==> src/rtl/fp_add_sequencer_if.sv <==
// fp_add_sequencer_if: element stream, float adder and sum-out signals of the add sequencer
interface fp_add_sequencer_if;
    logic        InValid;
    logic        InReady;
    logic [31:0] InData;
    logic        InLast;
    logic [31:0] AddOp1;
    logic [31:0] AddOp2;
    logic        AddInputValid;
    logic [31:0] AddResult;
    logic        AddResultValid;
    logic        AddInputInvalid;
    logic        AddOutputInvalid;
    logic [31:0] SumOut;
    logic        SumValid;
    logic        SumInvalid;
    logic        Timeout;
    logic        Busy;

    modport master (
        input  InValid, InData, InLast, AddResult, AddResultValid, AddInputInvalid, AddOutputInvalid,
        output InReady, AddOp1, AddOp2, AddInputValid, SumOut, SumValid, SumInvalid, Timeout, Busy
    );

    modport slave (
        output InValid, InData, InLast, AddResult, AddResultValid, AddInputInvalid, AddOutputInvalid,
        input  InReady, AddOp1, AddOp2, AddInputValid, SumOut, SumValid, SumInvalid, Timeout, Busy
    );
endinterface

==> src/rtl/fp_add_sequencer.sv <==
// fp_add_sequencer: sums a stream of floats through an external adder, one add at a time.
module fp_add_sequencer #(
    parameter int TIMEOUT_CYCLES = 64
) (
    input logic Clock,
    input logic Reset,
    fp_add_sequencer_if.master bus
);
    localparam int TW = $clog2(TIMEOUT_CYCLES) + 1;

    typedef enum logic [1:0] {IDLE, ISSUE, WAIT, DONE} stateT;

    stateT state, nextState;
    logic first, last, sticky, sumInvalidReg, accept, expired;
    logic [31:0] acc, op1, op2, sumReg;
    logic [TW-1:0] timer;

    assign accept  = bus.InValid && state == IDLE;
    assign expired = state == WAIT && !bus.AddResultValid && timer == TW'(TIMEOUT_CYCLES - 1);

    always_ff @(posedge Clock)
        state <= Reset ? IDLE : nextState;

    always_comb begin
        nextState = state;
        bus.InReady = state == IDLE;
        bus.AddInputValid = state == ISSUE;
        bus.SumValid = state == DONE;
        bus.Busy = state != IDLE;
        bus.Timeout = expired;
        bus.AddOp1 = op1;
        bus.AddOp2 = op2;
        bus.SumOut = state == DONE ? acc : sumReg;
        bus.SumInvalid = state == DONE ? sticky : sumInvalidReg;
        nextState = state == IDLE  ? (accept ? (first ? (bus.InLast ? DONE : IDLE) : ISSUE) : IDLE)
                  : state == ISSUE ? WAIT
                  : state == WAIT  ? (bus.AddResultValid ? (last ? DONE : IDLE) : expired ? DONE : WAIT)
                  : IDLE;
    end

    // Result in the WAIT cycle where the timer expires wins over the abort.
    always_ff @(posedge Clock) begin
        if (Reset) begin
            first <= 1'b1;
            last <= 1'b0;
            sticky <= 1'b0;
            sumInvalidReg <= 1'b0;
            acc <= '0;
            op1 <= '0;
            op2 <= '0;
            sumReg <= '0;
            timer <= '0;
        end else begin
            if (accept && first) begin
                acc <= bus.InData;
                first <= 1'b0;
            end
            if (accept && !first) begin
                op1 <= acc;
                op2 <= bus.InData;
                last <= bus.InLast;
            end
            if (state == ISSUE) begin
                sticky <= sticky | bus.AddInputInvalid;
                timer <= '0;
            end
            if (state == WAIT) begin
                timer <= timer + 1'b1;
                if (bus.AddResultValid) begin
                    acc <= bus.AddResult;
                    sticky <= sticky | bus.AddOutputInvalid;
                end else if (expired)
                    sticky <= 1'b1;
            end
            if (state == DONE) begin
                sumReg <= acc;
                sumInvalidReg <= sticky;
                sticky <= 1'b0;
                first <= 1'b1;
            end
        end
    end
endmodule

==> src/flat_wrapper.sv <==
// flat-port wrapper written by rule: the top's interface ports become plain ports
module fp_add_sequencer_flat 
#(
    parameter int TIMEOUT_CYCLES = 64
)
  (Clock, Reset, bus_InValid, bus_InData, bus_InLast, bus_AddResult, bus_AddResultValid, bus_AddInputInvalid, bus_AddOutputInvalid, bus_InReady, bus_AddOp1, bus_AddOp2, bus_AddInputValid, bus_SumOut, bus_SumValid, bus_SumInvalid, bus_Timeout, bus_Busy);
  fp_add_sequencer_if bus_i ();
  input logic Clock;
  input logic Reset;
  input wire logic [$bits(bus_i.InValid)-1:0] bus_InValid;
  input wire logic [$bits(bus_i.InData)-1:0] bus_InData;
  input wire logic [$bits(bus_i.InLast)-1:0] bus_InLast;
  input wire logic [$bits(bus_i.AddResult)-1:0] bus_AddResult;
  input wire logic [$bits(bus_i.AddResultValid)-1:0] bus_AddResultValid;
  input wire logic [$bits(bus_i.AddInputInvalid)-1:0] bus_AddInputInvalid;
  input wire logic [$bits(bus_i.AddOutputInvalid)-1:0] bus_AddOutputInvalid;
  output wire logic [$bits(bus_i.InReady)-1:0] bus_InReady;
  output wire logic [$bits(bus_i.AddOp1)-1:0] bus_AddOp1;
  output wire logic [$bits(bus_i.AddOp2)-1:0] bus_AddOp2;
  output wire logic [$bits(bus_i.AddInputValid)-1:0] bus_AddInputValid;
  output wire logic [$bits(bus_i.SumOut)-1:0] bus_SumOut;
  output wire logic [$bits(bus_i.SumValid)-1:0] bus_SumValid;
  output wire logic [$bits(bus_i.SumInvalid)-1:0] bus_SumInvalid;
  output wire logic [$bits(bus_i.Timeout)-1:0] bus_Timeout;
  output wire logic [$bits(bus_i.Busy)-1:0] bus_Busy;
  assign bus_i.InValid = bus_InValid;
  assign bus_i.InData = bus_InData;
  assign bus_i.InLast = bus_InLast;
  assign bus_i.AddResult = bus_AddResult;
  assign bus_i.AddResultValid = bus_AddResultValid;
  assign bus_i.AddInputInvalid = bus_AddInputInvalid;
  assign bus_i.AddOutputInvalid = bus_AddOutputInvalid;
  assign bus_InReady = bus_i.InReady;
  assign bus_AddOp1 = bus_i.AddOp1;
  assign bus_AddOp2 = bus_i.AddOp2;
  assign bus_AddInputValid = bus_i.AddInputValid;
  assign bus_SumOut = bus_i.SumOut;
  assign bus_SumValid = bus_i.SumValid;
  assign bus_SumInvalid = bus_i.SumInvalid;
  assign bus_Timeout = bus_i.Timeout;
  assign bus_Busy = bus_i.Busy;
  fp_add_sequencer #(.TIMEOUT_CYCLES(TIMEOUT_CYCLES)) u_core (.Clock(Clock), .Reset(Reset), .bus(bus_i));
endmodule
==> config.mk <==
export PLATFORM = ihp-sg13g2
export DESIGN_NAME = fp_add_sequencer_flat
export DESIGN_NICKNAME = d
export VERILOG_FILES = /design/src/rtl/fp_add_sequencer_if.sv /design/src/rtl/fp_add_sequencer.sv /design/src/flat_wrapper.sv
export SDC_FILE = /design/constraint.sdc
export NUM_CORES = 1
export LEC_CHECK = 0
export BUFFER_PORTS_ARGS = -buffer_cell sg13g2_buf_2
export CAP_MARGIN = 20
export CORE_MARGIN = 17
export CORE_UTILIZATION = 40
export DETAILED_ROUTE_END_ITERATION = 6
export SLEW_MARGIN = 10
export SYNTH_ARGS = -nofsm -noshare
export SYNTH_HDL_FRONTEND = slang
export SYNTH_SLANG_ARGS = --single-unit
==> constraint.sdc <==
create_clock -name Clock -period 1.4 [get_ports Clock]
set_input_delay 0.07 -clock Clock [delete_from_list [all_inputs] [get_ports Clock]]
set_output_delay 0.07 -clock Clock [all_outputs]
set_load 0.02 [all_outputs]
Word-level counts from Yosys, hierarchy flattened

Cells that the tools add are included.

Memories kept: 0
Bits in latches: 0
ROM bits: 0
Output and inout port bits: 102
Register bits: 141
Bits in writable memories: 0

Mux-type cells: 20
Add/subtract/negate cells: 1
Div/mod/pow operators: 0
Bitwise operators: 2
Reduce and logical (&&, ||, !) cells: 11
Shift operators: 0
Multiply operators: 0
Eq/ne operators: 4
Magnitude comparators: 0

Operators by type and width:

| operator                                                         | count |
|---|---|
| 32-bit two-way mux                                               | 4 |
| 2-bit two-way mux                                                | 8 |
| 7-bit two-way mux                                                | 2 |
| 7-bit by 1-bit adder with 7-bit output (second input constant)   | 1 |
| 7-bit by 6-bit == test with 1-bit output (second input constant) | 1 |
| 1-bit two-way mux                                                | 6 |
| 1-bit logical AND                                                | 5 |
| 2-bit == test (second input constant)                            | 2 |
| 2-bit nonzero test                                               | 2 |
| 2-bit by 1-bit == test with 1-bit output (second input constant) | 1 |
| 1-bit zero test                                                  | 2 |
| 2-bit zero test                                                  | 1 |
| 1-bit bitwise OR                                                 | 2 |
| 2-bit OR reduction                                               | 1 |

Logic depth before layout (Yosys ltp)

Gate-level depths: netlist (run 1).

Depth after elaboration: 8
Gate-level depth with buffers: 10
Mapped depth without buffers: 5

Least setup slack after synthesis (run 1)

No wires, ideal clock.

Kind: reg-to-reg
Start point: reg u_core.state[1]
End point: reg u_core.op1[13] (netlist: u_core.bus.AddOp1[13])
Stages on the path, launching flop included: 11
Arrival: 949 ps
Buffers on the path: 5
Path slack: 323 ps
Path through: dfrbpq_1 -> buf_8 -> or2_1 -> buf_4 -> inv_8 -> and3_2 -> buf_8 -> buf_16 -> buf_16 -> nand2_2 -> a21oi_2

Longest elaborated chain between the ends: 3

RTL lines:

| what                   | RTL line               | RTL |
|---|---|---|
| from (decl)            | fp_add_sequencer.sv:13 | `stateT state, nextState;` |
| from (signal assigned) | fp_add_sequencer.sv:22 | `state <= Reset ? IDLE : nextState;` |
| 2-bit zero test        | fp_add_sequencer.sv:18 | `assign accept = bus.InValid && state == IDLE;` |
| 1-bit logical AND      | fp_add_sequencer.sv:18 |  |
| 1-bit logical AND      | fp_add_sequencer.sv:58 | `if (accept && !first) begin` |
| to (signal assigned)   | fp_add_sequencer.sv:49 | `op1 <= '0;` |
| to (signal assigned)   | fp_add_sequencer.sv:59 | `op1 <= acc;` |
| to (decl)              | fp_add_sequencer.sv:15 | `logic [31:0] acc, op1, op2, sumReg;` |

No other way between the ends.
A chain may end at the register's enable or synchronous reset.

Worst setup path in the final report (run 1)

Start point: reg u_core.state[0]
End point: out bus_Timeout

Longest elaborated chain between the ends: 3

RTL lines:

| what                            | RTL line               | RTL |
|---|---|---|
| 2-bit == test                   | fp_add_sequencer.sv:19 | `assign expired = state == WAIT && !bus.AddResultValid && timer == TW'(TIMEOUT_CYCLES - 1);` |
| 1-bit logical AND (2 in series) | fp_add_sequencer.sv:19 |  |
| to (decl)                       | flat_wrapper.sv:24     | `output wire logic [$bits(bus_i.Timeout)-1:0] bus_Timeout;` |

No other way between the ends.

==> results of run 1 <==
==> through the flow <==
| step | instances | total power (uW) |
|---|---|---|
| floorplan | 799 | 6410 |
| global placement | 1003 | 6650 |
| detailed placement | 1003 | 6660 |
| CTS | 1135 | 11700 |
| global route | 1138 | 12000 |
| finish | 1138 | 11600 |
==> cell families (layout without fill, tap and decap cells) <==
group                  count (synthesis)  after routing  synth area share
AO/OA/AOI/OAI                        176            176             0.150
multiplexers                          36             36            0.0517
other                                  1            141          0.000573
buffers and inverters                 66            405            0.0763
flip-flops                           141            141             0.546
AND/OR/NAND/NOR                      239            239             0.176
==> worst paths after layout <==
check | endpoint | slack [ns] | depth (start not counted)
max | bus_Timeout | 0.07 | 6
min | u_core.sticky | 0.06 | 4
max reg2reg | u_core.acc[5] | 0.16 | 7
min reg2reg | u_core.bus.AddOp1[6] | 0.29 | 2
==> sequential cells by signal (all words and copies together) (netlist names) <==
name and cells:
u_core.timer 7, u_core.state 2, u_core.sticky 1, u_core.last 1
u_core.bus.AddOp2 32, u_core.sumInvalidReg 1, u_core.acc 32, u_core.bus.AddOp1 32
u_core.first 1, u_core.sumReg 32
==> power breakdown <==
part	internal (uW)	switching [uW]
Clock	3410	1480
Combinational	434	511
Sequential	5710	99.3
==> synthesized netlist by cell type, drive strengths merged <==
library cell,count,area (sq um)
a21o,2,25.4
a21oi,102,1200
a221oi,3,43.5
a22oi,1,10.8
and2,38,345
and3,2,25.4
buf,59,914
dfrbpq,141,6910
inv,7,50.8
mux2,36,655
nand2,137,1180
nand2b,9,81.6
nand3,7,63.5
nand3b,34,432
nor2,5,36.3
nor2b,2,18.1
nor3,3,34.5
o21ai,68,617
or2,2,18.1
tiehi,1,7.26
==> cells in the final DEF, fill, tap and decap left out, drive strengths merged <==
master,Yosys,layout
a21o,2,2
a21oi,102,102
a221oi,3,3
a22oi,1,1
and2,38,38
and3,2,2
buf,59,316
dfrbpq,141,141
dlygate4sd3,0,69
inv,7,20
mux2,36,36
nand2,137,137
nand2b,9,9
nand3,7,7
nand3b,34,34
nor2,5,5
nor2b,2,2
nor3,3,3
o21ai,68,68
or2,2,2
tiehi,1,141
==> repair_timing <==
item,in CTS,in global routing
endpoints found under the hold margin,70,0
hold buffers,69,0
pin swaps,1,2
gates resized for setup,16,7
setup buffers,1,3
endpoints found under the setup margin,29,14
==> layout make-up <==
type	count	area, sq um
clock buffer	49	1500
clock inverter	13	70.8
fill	1654	12900
inverter	7	50.8
multi-input combinational	451	4790
sequential	141	6910
tie	141	1020
timing repair buffer	336	3650
==> worst register-to-register path, stage delays in order (launching register included) <==
cell,delay [ns]
dfrbpq_2,0.22
or2_1,0.18
inv_8,0.04
buf_1,0.16
buf_1,0.21
nand3b_1,0.13
o21ai_1,0.07
a21oi_1,0.09
==> metal layers <==
layer   global-route usage  vias up
Metal5                   0        -
Metal4                   0        4
Metal3               0.133       75
Metal2               0.224     2592
Metal1                   -     3158
==> impl_metrics.py, run 1 <==
metrics = {
    "critical_path": {
        "setup.worst_path.end_class": "primary output",
        "arrival_ns": 1.26,
        "critPathMaxStageDelay_ns": 0.22,
        "timing.critical_path.slowest_stage_cell": "dfrbpq_2",
        "critPathKind": "flop to primary output",
        "critical_path.top_delay_family": "simple AND/OR/NAND/NOR gates",
        "worstReg2RegStart": "u_core.state[0]",
        "critPathMaxFanout": 8,
        "crit_buf_inv": 3,
        "critPathLaunchType": "flop",
        "startpoint": "u_core.state[0]",
        "crit_chain": "buf_4, nand2b_2, nor3_2, nand3_1, inv_1, buf_2",
        "critPathRequiredTime_ns": 1.33,
    },
    "drt": {
        "route.vias.total": 5829,
        "detailroute.wirelength.metal4_um": 401,
        "dr.first_iter.drc_count": 248,
        "metal2Wirelength_mm": 16.0,
        "number_of_routed_nets_with_antenna_violations": 0,
        "dr.pass1.iters": 4,
        "wl_per_cell_um": 25.3,
        "drt-vias-per-instance": 5.12,
        "highest_layer": "Metal5",
        "drc": 0,
        "route.metal3.wl_mm": 12.4,
        "routed_wire_length_mm": 28.8,
    },
    "sta": {
        "fanout_violations": 1,
        "setup_tns_ns": 0,
        "timing.clock.skew_ns": 0.00825,
        "finalCritPeriodShare": 0.947,
        "number_of_hold_violations_in_the_final_report": 0,
        "final_critical_path_setup_slack_ns": 0.0736,
        "setup_viol": 0,
        "timing.final.max_slew_violations": 0,
        "post-route-min-period_ns": 1.33,
        "max-slew-margin-rel": 0.881,
        "timing.hold.ws_ns": 0.0559,
        "fmax_mhz": 754,
        "max_slew.worst_pin.slew_ns": 0.298,
    },
    "global_route": {
        "globalRouteTotalUtil": 0.0870,
        "largest_net_degree_at_the_start_of_global_routing": 17,
        "grt_overflow_total": 0,
        "grt_first_pass_wirelength_mm": 44.5,
        "antenna_found_initial": 0,
        "grt_pass1_vias": 6290,
    },
    "floorplan": {
        "row_count": 46,
        "chipWidth_um": 212,
        "floorplan.io_pins": 173,
        "dieArea_sq_um": 44900,
        "start_util": 0.410,
        "num_tap_cells": 0,
        "fp.coreArea_sq_um": 30900,
        "fp.dieH_um": 212,
    },
    "finish": {
        "count_of_inserted_antenna_diode_cells": 0,
        "drive_above_1_share": 0.316,
        "layout-area-overhead-vs-synth_pct": 42.2,
        "design.final.nets": 1198,
        "design_area_sq_um": 18000,
        "postLayoutCoreUtil": 0.583,
    },
    "placement": {
        "dpl.hpwl_mm": 21.4,
        "gp_congestion": 0.565,
        "place_worst_setup_slack_ns": 0.179,
        "dpl_cell_area_sq_um": 15100,
        "io_buffers": 172,
    },
    "clock_tree": {
        "clock_tree.htree_level_count": 5,
        "clock_sink_count": 141,
        "max-clock-path-buffers": 3,
        "worst_skew_pair.late_latency_ns": 0.37,
        "clkTransAtPathRegs_ns": 0.03,
        "cts_tree": "done",
        "number_of_clock_buffers_inserted_by_tritoncts": 49,
        "clockRootBuffer": "buf_8",
    },
    "yosys": {
        "postSynthRegisterBits": 141,
        "synth-seq-area-share": 0.546,
        "synth_cell_type_count": 30,
        "synth_area_sq_um": 12700,
        "number_of_warnings_reported_in_the_yosys_synthesis_log": 1,
        "post_synth_inst_count": 659,
        "synthesis.area_per_instance_sq_um": 19.2,
    },
    "min_path": {
        "min-delay-path-class": "input port to flop",
        "hold_sp": "bus_AddOutputInvalid",
    },
    "pwr": {
        "cellLeakagePower_uw": 0.941,
        "ir_worst_vdd_mv": 35.5,
        "power.density_cell_area_nw_per_um2": 647,
    },
    "outcome": {
        "violated_checks": "fanout limit",
        "run_status": "finished, violations left",
    },
    "run": {
        "maxCapViolations": 0,
    },
}
(Power assumes the default switching activity.)
==> inputs of run 2 (changes only) <==
Settings changed: CORE_UTILIZATION 40 to 55, PLACE_DENSITY set to 0.82.
==> run 2 against run 1 <==
- the flow still finishes with violations (fanout limit)
- critical path type unchanged
- first-iteration DRC count is 74% higher
- core utilization is 22 points higher
- die area is 23% lower
- clock-buffer cell count unchanged
- flip-flop and latch count is the same
==> impl_metrics.py, run 2 (synthesized netlist as in run 1, its figures left out) <==
metrics = {
    "outcome": {
        "run_status": "finished, violations left",
        "violated_checks": "fanout limit",
    },
    "min_path": {
        "min_path_cells": 3,
        "hold_sp": "bus_AddInputInvalid",
        "min-delay-path-class": "input port to flop",
    },
    "sta": {
        "fanout_violations": 1,
        "setup_viol": 0,
        "number_of_hold_violations_in_the_final_report": 0,
        "timing.final.max_slew_violations": 0,
        "final_critical_path_setup_slack_ns": 0.0740,
        "post-route-min-period_ns": 1.33,
        "timing.hold.ws_ns": 0.0379,
        "setup_tns_ns": 0,
        "max-slew-margin-rel": 0.888,
        "fmax_mhz": 754,
        "max_slew.worst_pin.slew_ns": 0.281,
        "finalCritPeriodShare": 0.947,
        "timing.clock.skew_ns": 0.00611,
        "rsz_0062_raised_after_global_routing": "no",
    },
    "global_route": {
        "gr-max-usage-layer": "Metal2",
        "grt_pass1_vias": 6362,
        "grt_use_metal4": 0.00246,
        "use_metal2": 0.327,
        "grt_overflow_total": 0,
        "globalRouteTotalUtil": 0.119,
        "largest_net_degree_at_the_start_of_global_routing": 17,
        "grt_first_pass_wirelength_mm": 46.0,
        "grt_util_metal3": 0.164,
        "antenna_found_initial": 0,
    },
    "drt": {
        "dr.first_iter.drc_count": 432,
        "wl_per_cell_um": 26.9,
        "drt-vias-per-instance": 5.45,
        "drc": 0,
        "dr.pass1.iters": 5,
        "route.vias.total": 6177,
        "routed_wire_length_mm": 30.5,
        "number_of_routed_nets_with_antenna_violations": 0,
    },
    "floorplan": {
        "start_util": 0.568,
        "fp.dieH_um": 186,
        "num_tap_cells": 0,
        "row_count": 39,
        "fp.coreArea_sq_um": 22300,
        "floorplan.io_pins": 173,
        "chipWidth_um": 186,
        "dieArea_sq_um": 34500,
    },
    "pwr": {
        "ir_worst_vdd_mv": 7.63,
        "total_power_uw": 11700,
        "power.density_cell_area_nw_per_um2": 653,
        "cellLeakagePower_uw": 0.440,
    },
    "critical_path": {
        "setup.worst_path.end_class": "primary output",
        "crit_chain": "buf_8, nand2_2, buf_4, buf_2, mux2_1, buf_2",
        "critPathMaxStageDelay_ns": 0.21,
        "startpoint": "u_core.state[1]",
        "worstReg2RegStart": "u_core.state[1]",
        "cp_common_cell": "buf_2",
        "depth_of_the_most_critical_reg_to_reg_path": 7,
        "critPathKind": "flop to primary output",
        "critPathLaunchType": "flop",
        "arrival_ns": 1.26,
        "critPathMaxFanout": 6,
        "timing.critical_path.slowest_stage_cell": "dfrbpq_2",
        "critPathRequiredTime_ns": 1.33,
    },
    "run": {
        "maxCapViolations": 0,
    },
    "finish": {
        "most-common-layout-cells": "189 x buf_2, 141 x tiehi, 138 x dfrbpq_1, 86 x nand2_1",
        "drive_above_1_share": 0.317,
        "postLayoutCoreUtil": 0.802,
        "leading_cell_type_in_the_layout_fill_and_taps_excluded": "buf_2",
        "count_of_inserted_antenna_diode_cells": 0,
        "design.final.nets": 1194,
        "layout-area-overhead-vs-synth_pct": 41.3,
    },
    "clock_tree": {
        "worst_skew_pair.late_latency_ns": 0.37,
        "clockRootBuffer": "buf_8",
        "clkTransAtPathRegs_ns": 0.03,
        "cts_tree": "done",
        "clock_sink_count": 141,
        "clock_tree.htree_level_count": 5,
        "max-clock-path-buffers": 3,
        "number_of_clock_buffers_inserted_by_tritoncts": 49,
    },
    "placement": {
        "gp_congestion": 0.543,
        "dpl.hpwl_mm": 20.8,
        "io_buffers": 172,
        "place_worst_setup_slack_ns": 0.145,
    },
}
==> run 2: cell types whose count changed in the layout (fill, tap and decap cells not counted) <==
| cell | delta |
|---|---|
| mux2_2 | -2 |
| dlygate4sd3_1 | -1 |
| dfrbpq_1 | -2 |
| buf_4 | -1 |
| buf_2 | +6 |
| buf_8 | -5 |
| mux2_1 | +2 |
| buf_1 | -3 |
| dfrbpq_2 | +2 |
==> run 2: final timing paths <==
kind	end	slack, ns
hold reg to reg	u_core.bus.AddOp1[3]	0.29
hold / removal	u_core.sticky	0.04
setup / recovery	bus_SumOut[31]	0.07
setup reg to reg	u_core.bus.AddOp2[13]	0.15
==> run 2: final cells by class <==
cell class,count,area [sq um]
fill,819,4400
sequential,141,6910
tie,141,1020
clock buffer,49,1500
multi-input combinational,451,4790
inverter,7,50.8
timing repair buffer,332,3540
clock inverter,13,70.8
==> run 2: timing repair <==
action / 4_1_cts / 5_1_grt
endpoints found under the hold margin: 71 / 0
hold buffers: 68 / 0
pin swaps: 1 / 3
setup buffers: 1 / 2
setup endpoints to repair: 28 / 28
gates resized for setup: 10 / 10
==> run 2: routing by layer <==
metal | routed length, um | up-vias | part of all wire
Metal1 | - | 3143 | -
Metal2 | 17400 | 2854 | 0.57
Metal3 | 12000 | 180 | 0.39
Metal5 | 0 | - | 0
Metal4 | 1130 | 0 | 0.037
==> run 2: worst max-delay path: cells and delay by family (launching register included) <==
kind	cells	cell delay (ns)
buf+inv	4	0.44
flops	1	0.21
mux	1	0.19
simple gates	1	0.05
==> run 2: report_power, final <==
part | internal [uW] | switching [uW]
sequential | 5710 | 104
clock | 3410 | 1490
combinational | 426 | 531
==> run 2: through the flow <==
| stage | area (sq um) | instances |
|---|---|---|
| global route | 17900 | 1134 |
| detailed placement | 15100 | 1001 |
| floorplan | 13700 | 799 |
| global placement | 15100 | 1001 |
| finish | 17900 | 1134 |
| CTS | 17800 | 1132 |
==> inputs of run 3 (changes only) <==
Settings changed: CORE_UTILIZATION 55 to 35, PLACE_DENSITY 0.82 to not set.
==> run 3 against run 2 <==
- the run still ends with fanout limit unresolved
- flip-flop and latch count did not move
- clock power barely moved
- fmax rose by 1.5%
- sequential share of layout area fell by 0.41 points
- clock-buffer cell count did not move
- register-to-register slack improved by 0.07 ns
- hold slack improved by 0.0051 ns
- core utilization fell by 29 points
- critical path type unchanged
- final cell count rose by 0.44%
- routed wire length fell by 3.1%
==> impl_metrics.py, run 3 (synthesized netlist as in run 1, its figures left out) <==
metrics = {
    "outcome": {
        "run_status": "finished, violations left",
        "violated_checks": "fanout limit",
    },
    "critical_path": {
        "depth_of_the_most_critical_reg_to_reg_path": 7,
        "critPathKind": "flop to primary output",
        "critPathMaxStageDelay_ns": 0.18,
        "critPathRequiredTime_ns": 1.33,
        "timing.critical_path.slowest_stage_cell": "dfrbpq_1",
        "setup.worst_path.end_class": "primary output",
        "worstReg2RegStart": "u_core.state[1]",
        "critPathMaxFanout": 8,
        "r2r-end": "u_core.acc[8]",
        "cp_common_cell": "buf_4",
        "critPathLaunchType": "flop",
        "crit_chain": "buf_4, nand2_2, buf_8, buf_2, mux2_1, buf_4",
        "r2r_slack_ns": 0.22,
        "arrival_ns": 1.24,
    },
    "finish": {
        "leading_cell_type_in_the_layout_fill_and_taps_excluded": "buf_2",
        "multiInputGateArea_sq_um": 4800,
        "drive_above_1_share": 0.319,
        "design.final.nets": 1199,
        "layout-area-overhead-vs-synth_pct": 42.8,
        "count_of_inserted_antenna_diode_cells": 0,
        "layout.filler_cells": 1969,
        "layout.area.seq_sq_um": 6910,
        "most-common-layout-cells": "171 x buf_2, 141 x tiehi, 139 x dfrbpq_1, 86 x nand2_1, 72 x buf_1",
    },
    "clock_tree": {
        "number_of_clock_buffers_inserted_by_tritoncts": 49,
        "clock_sink_count": 141,
        "clock_tree.htree_level_count": 5,
        "clockRootBuffer": "buf_8",
        "max-clock-path-buffers": 3,
        "worst_skew_pair.late_latency_ns": 0.37,
        "cts_tree": "done",
        "clkTransAtPathRegs_ns": 0.02,
    },
    "pwr": {
        "p_sw_uw": 2120,
        "power.density_cell_area_nw_per_um2": 646,
        "p_seq_frac": 0.498,
        "cellLeakagePower_uw": 1.20,
        "internal_power_uw": 9570,
        "pwr-share-comb": 0.082,
        "p_clk_frac": 0.420,
        "netSwitchingFraction": 0.181,
        "ir_worst_vdd_mv": 17.6,
    },
    "sta": {
        "post-route-min-period_ns": 1.31,
        "fanout_violations": 1,
        "timing.clock.skew_ns": 0.00704,
        "fmax_mhz": 765,
        "final_critical_path_setup_slack_ns": 0.0930,
        "max-slew-margin-rel": 0.890,
        "timing.final.max_slew_violations": 0,
        "timing.hold.ws_ns": 0.0430,
        "number_of_hold_violations_in_the_final_report": 0,
        "finalCritPeriodShare": 0.934,
        "max_slew.worst_pin.slew_ns": 0.275,
        "setup_viol": 0,
        "setup_tns_ns": 0,
    },
    "floorplan": {
        "dieArea_sq_um": 50300,
        "fp.dieH_um": 224,
        "floorplan.io_pins": 173,
        "fp.coreArea_sq_um": 35100,
        "num_tap_cells": 0,
        "start_util": 0.360,
        "row_count": 49,
        "chipWidth_um": 224,
    },
    "placement": {
        "io_buffers": 172,
        "place_worst_setup_slack_ns": 0.172,
        "gp_congestion": 0.544,
        "dpl.hpwl_mm": 22.8,
    },
    "drt": {
        "drt-vias-per-instance": 5.07,
        "dr.pass1.iters": 4,
        "dr.first_iter.drc_count": 219,
        "drc": 0,
        "wl_per_cell_um": 26.0,
        "routed_wire_length_mm": 29.6,
        "number_of_routed_nets_with_antenna_violations": 0,
        "route.vias.total": 5772,
    },
    "min_path": {
        "whs_endpoint": "u_core.sticky",
        "min_path_cells": 3,
        "min-delay-path-class": "input port to flop",
        "hold_sp": "bus_AddInputInvalid",
    },
    "global_route": {
        "grt_overflow_total": 0,
        "grt_pass1_vias": 6172,
        "antenna_found_initial": 0,
        "largest_net_degree_at_the_start_of_global_routing": 17,
        "globalRouteTotalUtil": 0.0781,
        "grt_first_pass_wirelength_mm": 44.9,
    },
    "run": {
        "maxCapViolations": 0,
    },
}
-- run 3: cell types whose count changed in the layout (fill, tap and decap cells not counted), sizes merged --
cell,previous run,this run
buf,313,319
dlygate4sd3,68,67
-- run 3: power by group through the flow --
stage	Clock, uW	Sequential [uW]	Combinational [uW]
final	4910	5820	961
after global routing	5160	5830	1060
after CTS	4960	5810	953
after detailed placement	0	5860	824
after global placement	0	5860	818
after floorplan	0	5850	555
-- run 3: worst max-delay path: cells and delay by family (launching register included) --
kind	cells	cell delay [ns]
buf+inv	4	0.44
flops	1	0.18
mux	1	0.16
simple gates	1	0.08
-- run 3: cell type report --
class / instances / area share
Tie cell: 141 / 0.0566
Inverter: 7 / 0.00281
Clock inverter: 13 / 0.00392
Clock buffer: 49 / 0.0832
Sequential cell: 141 / 0.382
Timing Repair Buffer: 337 / 0.206
Multi-Input combinational cell: 451 / 0.266
-- run 3: worst max-delay path by stage --
stage | depth (start not counted) | slack, ns | end | from
2_1_floorplan | 10 | 0.32 | u_core.bus.AddOp1[13] | u_core.state[1]
3_3_place_gp | 7 | 0.23 | u_core.bus.AddOp2[26] | u_core.state[1]
3_5_place_dp | 9 | 0.17 | u_core.acc[23] | u_core.state[1]
4_1_cts | 5 | 0.001 | bus_Timeout | u_core.timer[0]
5_1_grt | 6 | -0.004 | bus_SumOut[0] | u_core.state[1]
6_report | 6 | 0.09 | bus_SumOut[0] | u_core.state[0]
-- run 3: repair_timing --
item / CTS / global route
setup buffers: 1 / 2
hold endpoints to repair: 67 / 0
setup endpoints to repair: 26 / 17
pin swaps: 2 / 5
hold buffers: 67 / 0
gates resized for setup: 14 / 26
-- run 3: metrics by stage --
stage / area [sq um] / std cells / utilization / total power (uW)
final: 18100 / 1139 / 0.515 / 11700
after global routing: 18100 / 1139 / 0.515 / 12100
after CTS: 17900 / 1138 / 0.509 / 11700
after detailed placement: 15200 / 1008 / 0.432 / 6680
after global placement: 15200 / 1007 / 0.432 / 6670
after floorplan: 13700 / 799 / - / 6410
-- run 3: metal layers --
layer	global-route usage	wire, um
Metal2	0.192	16100
Metal4	0	236
Metal3	0.127	13300
Metal5	0	0
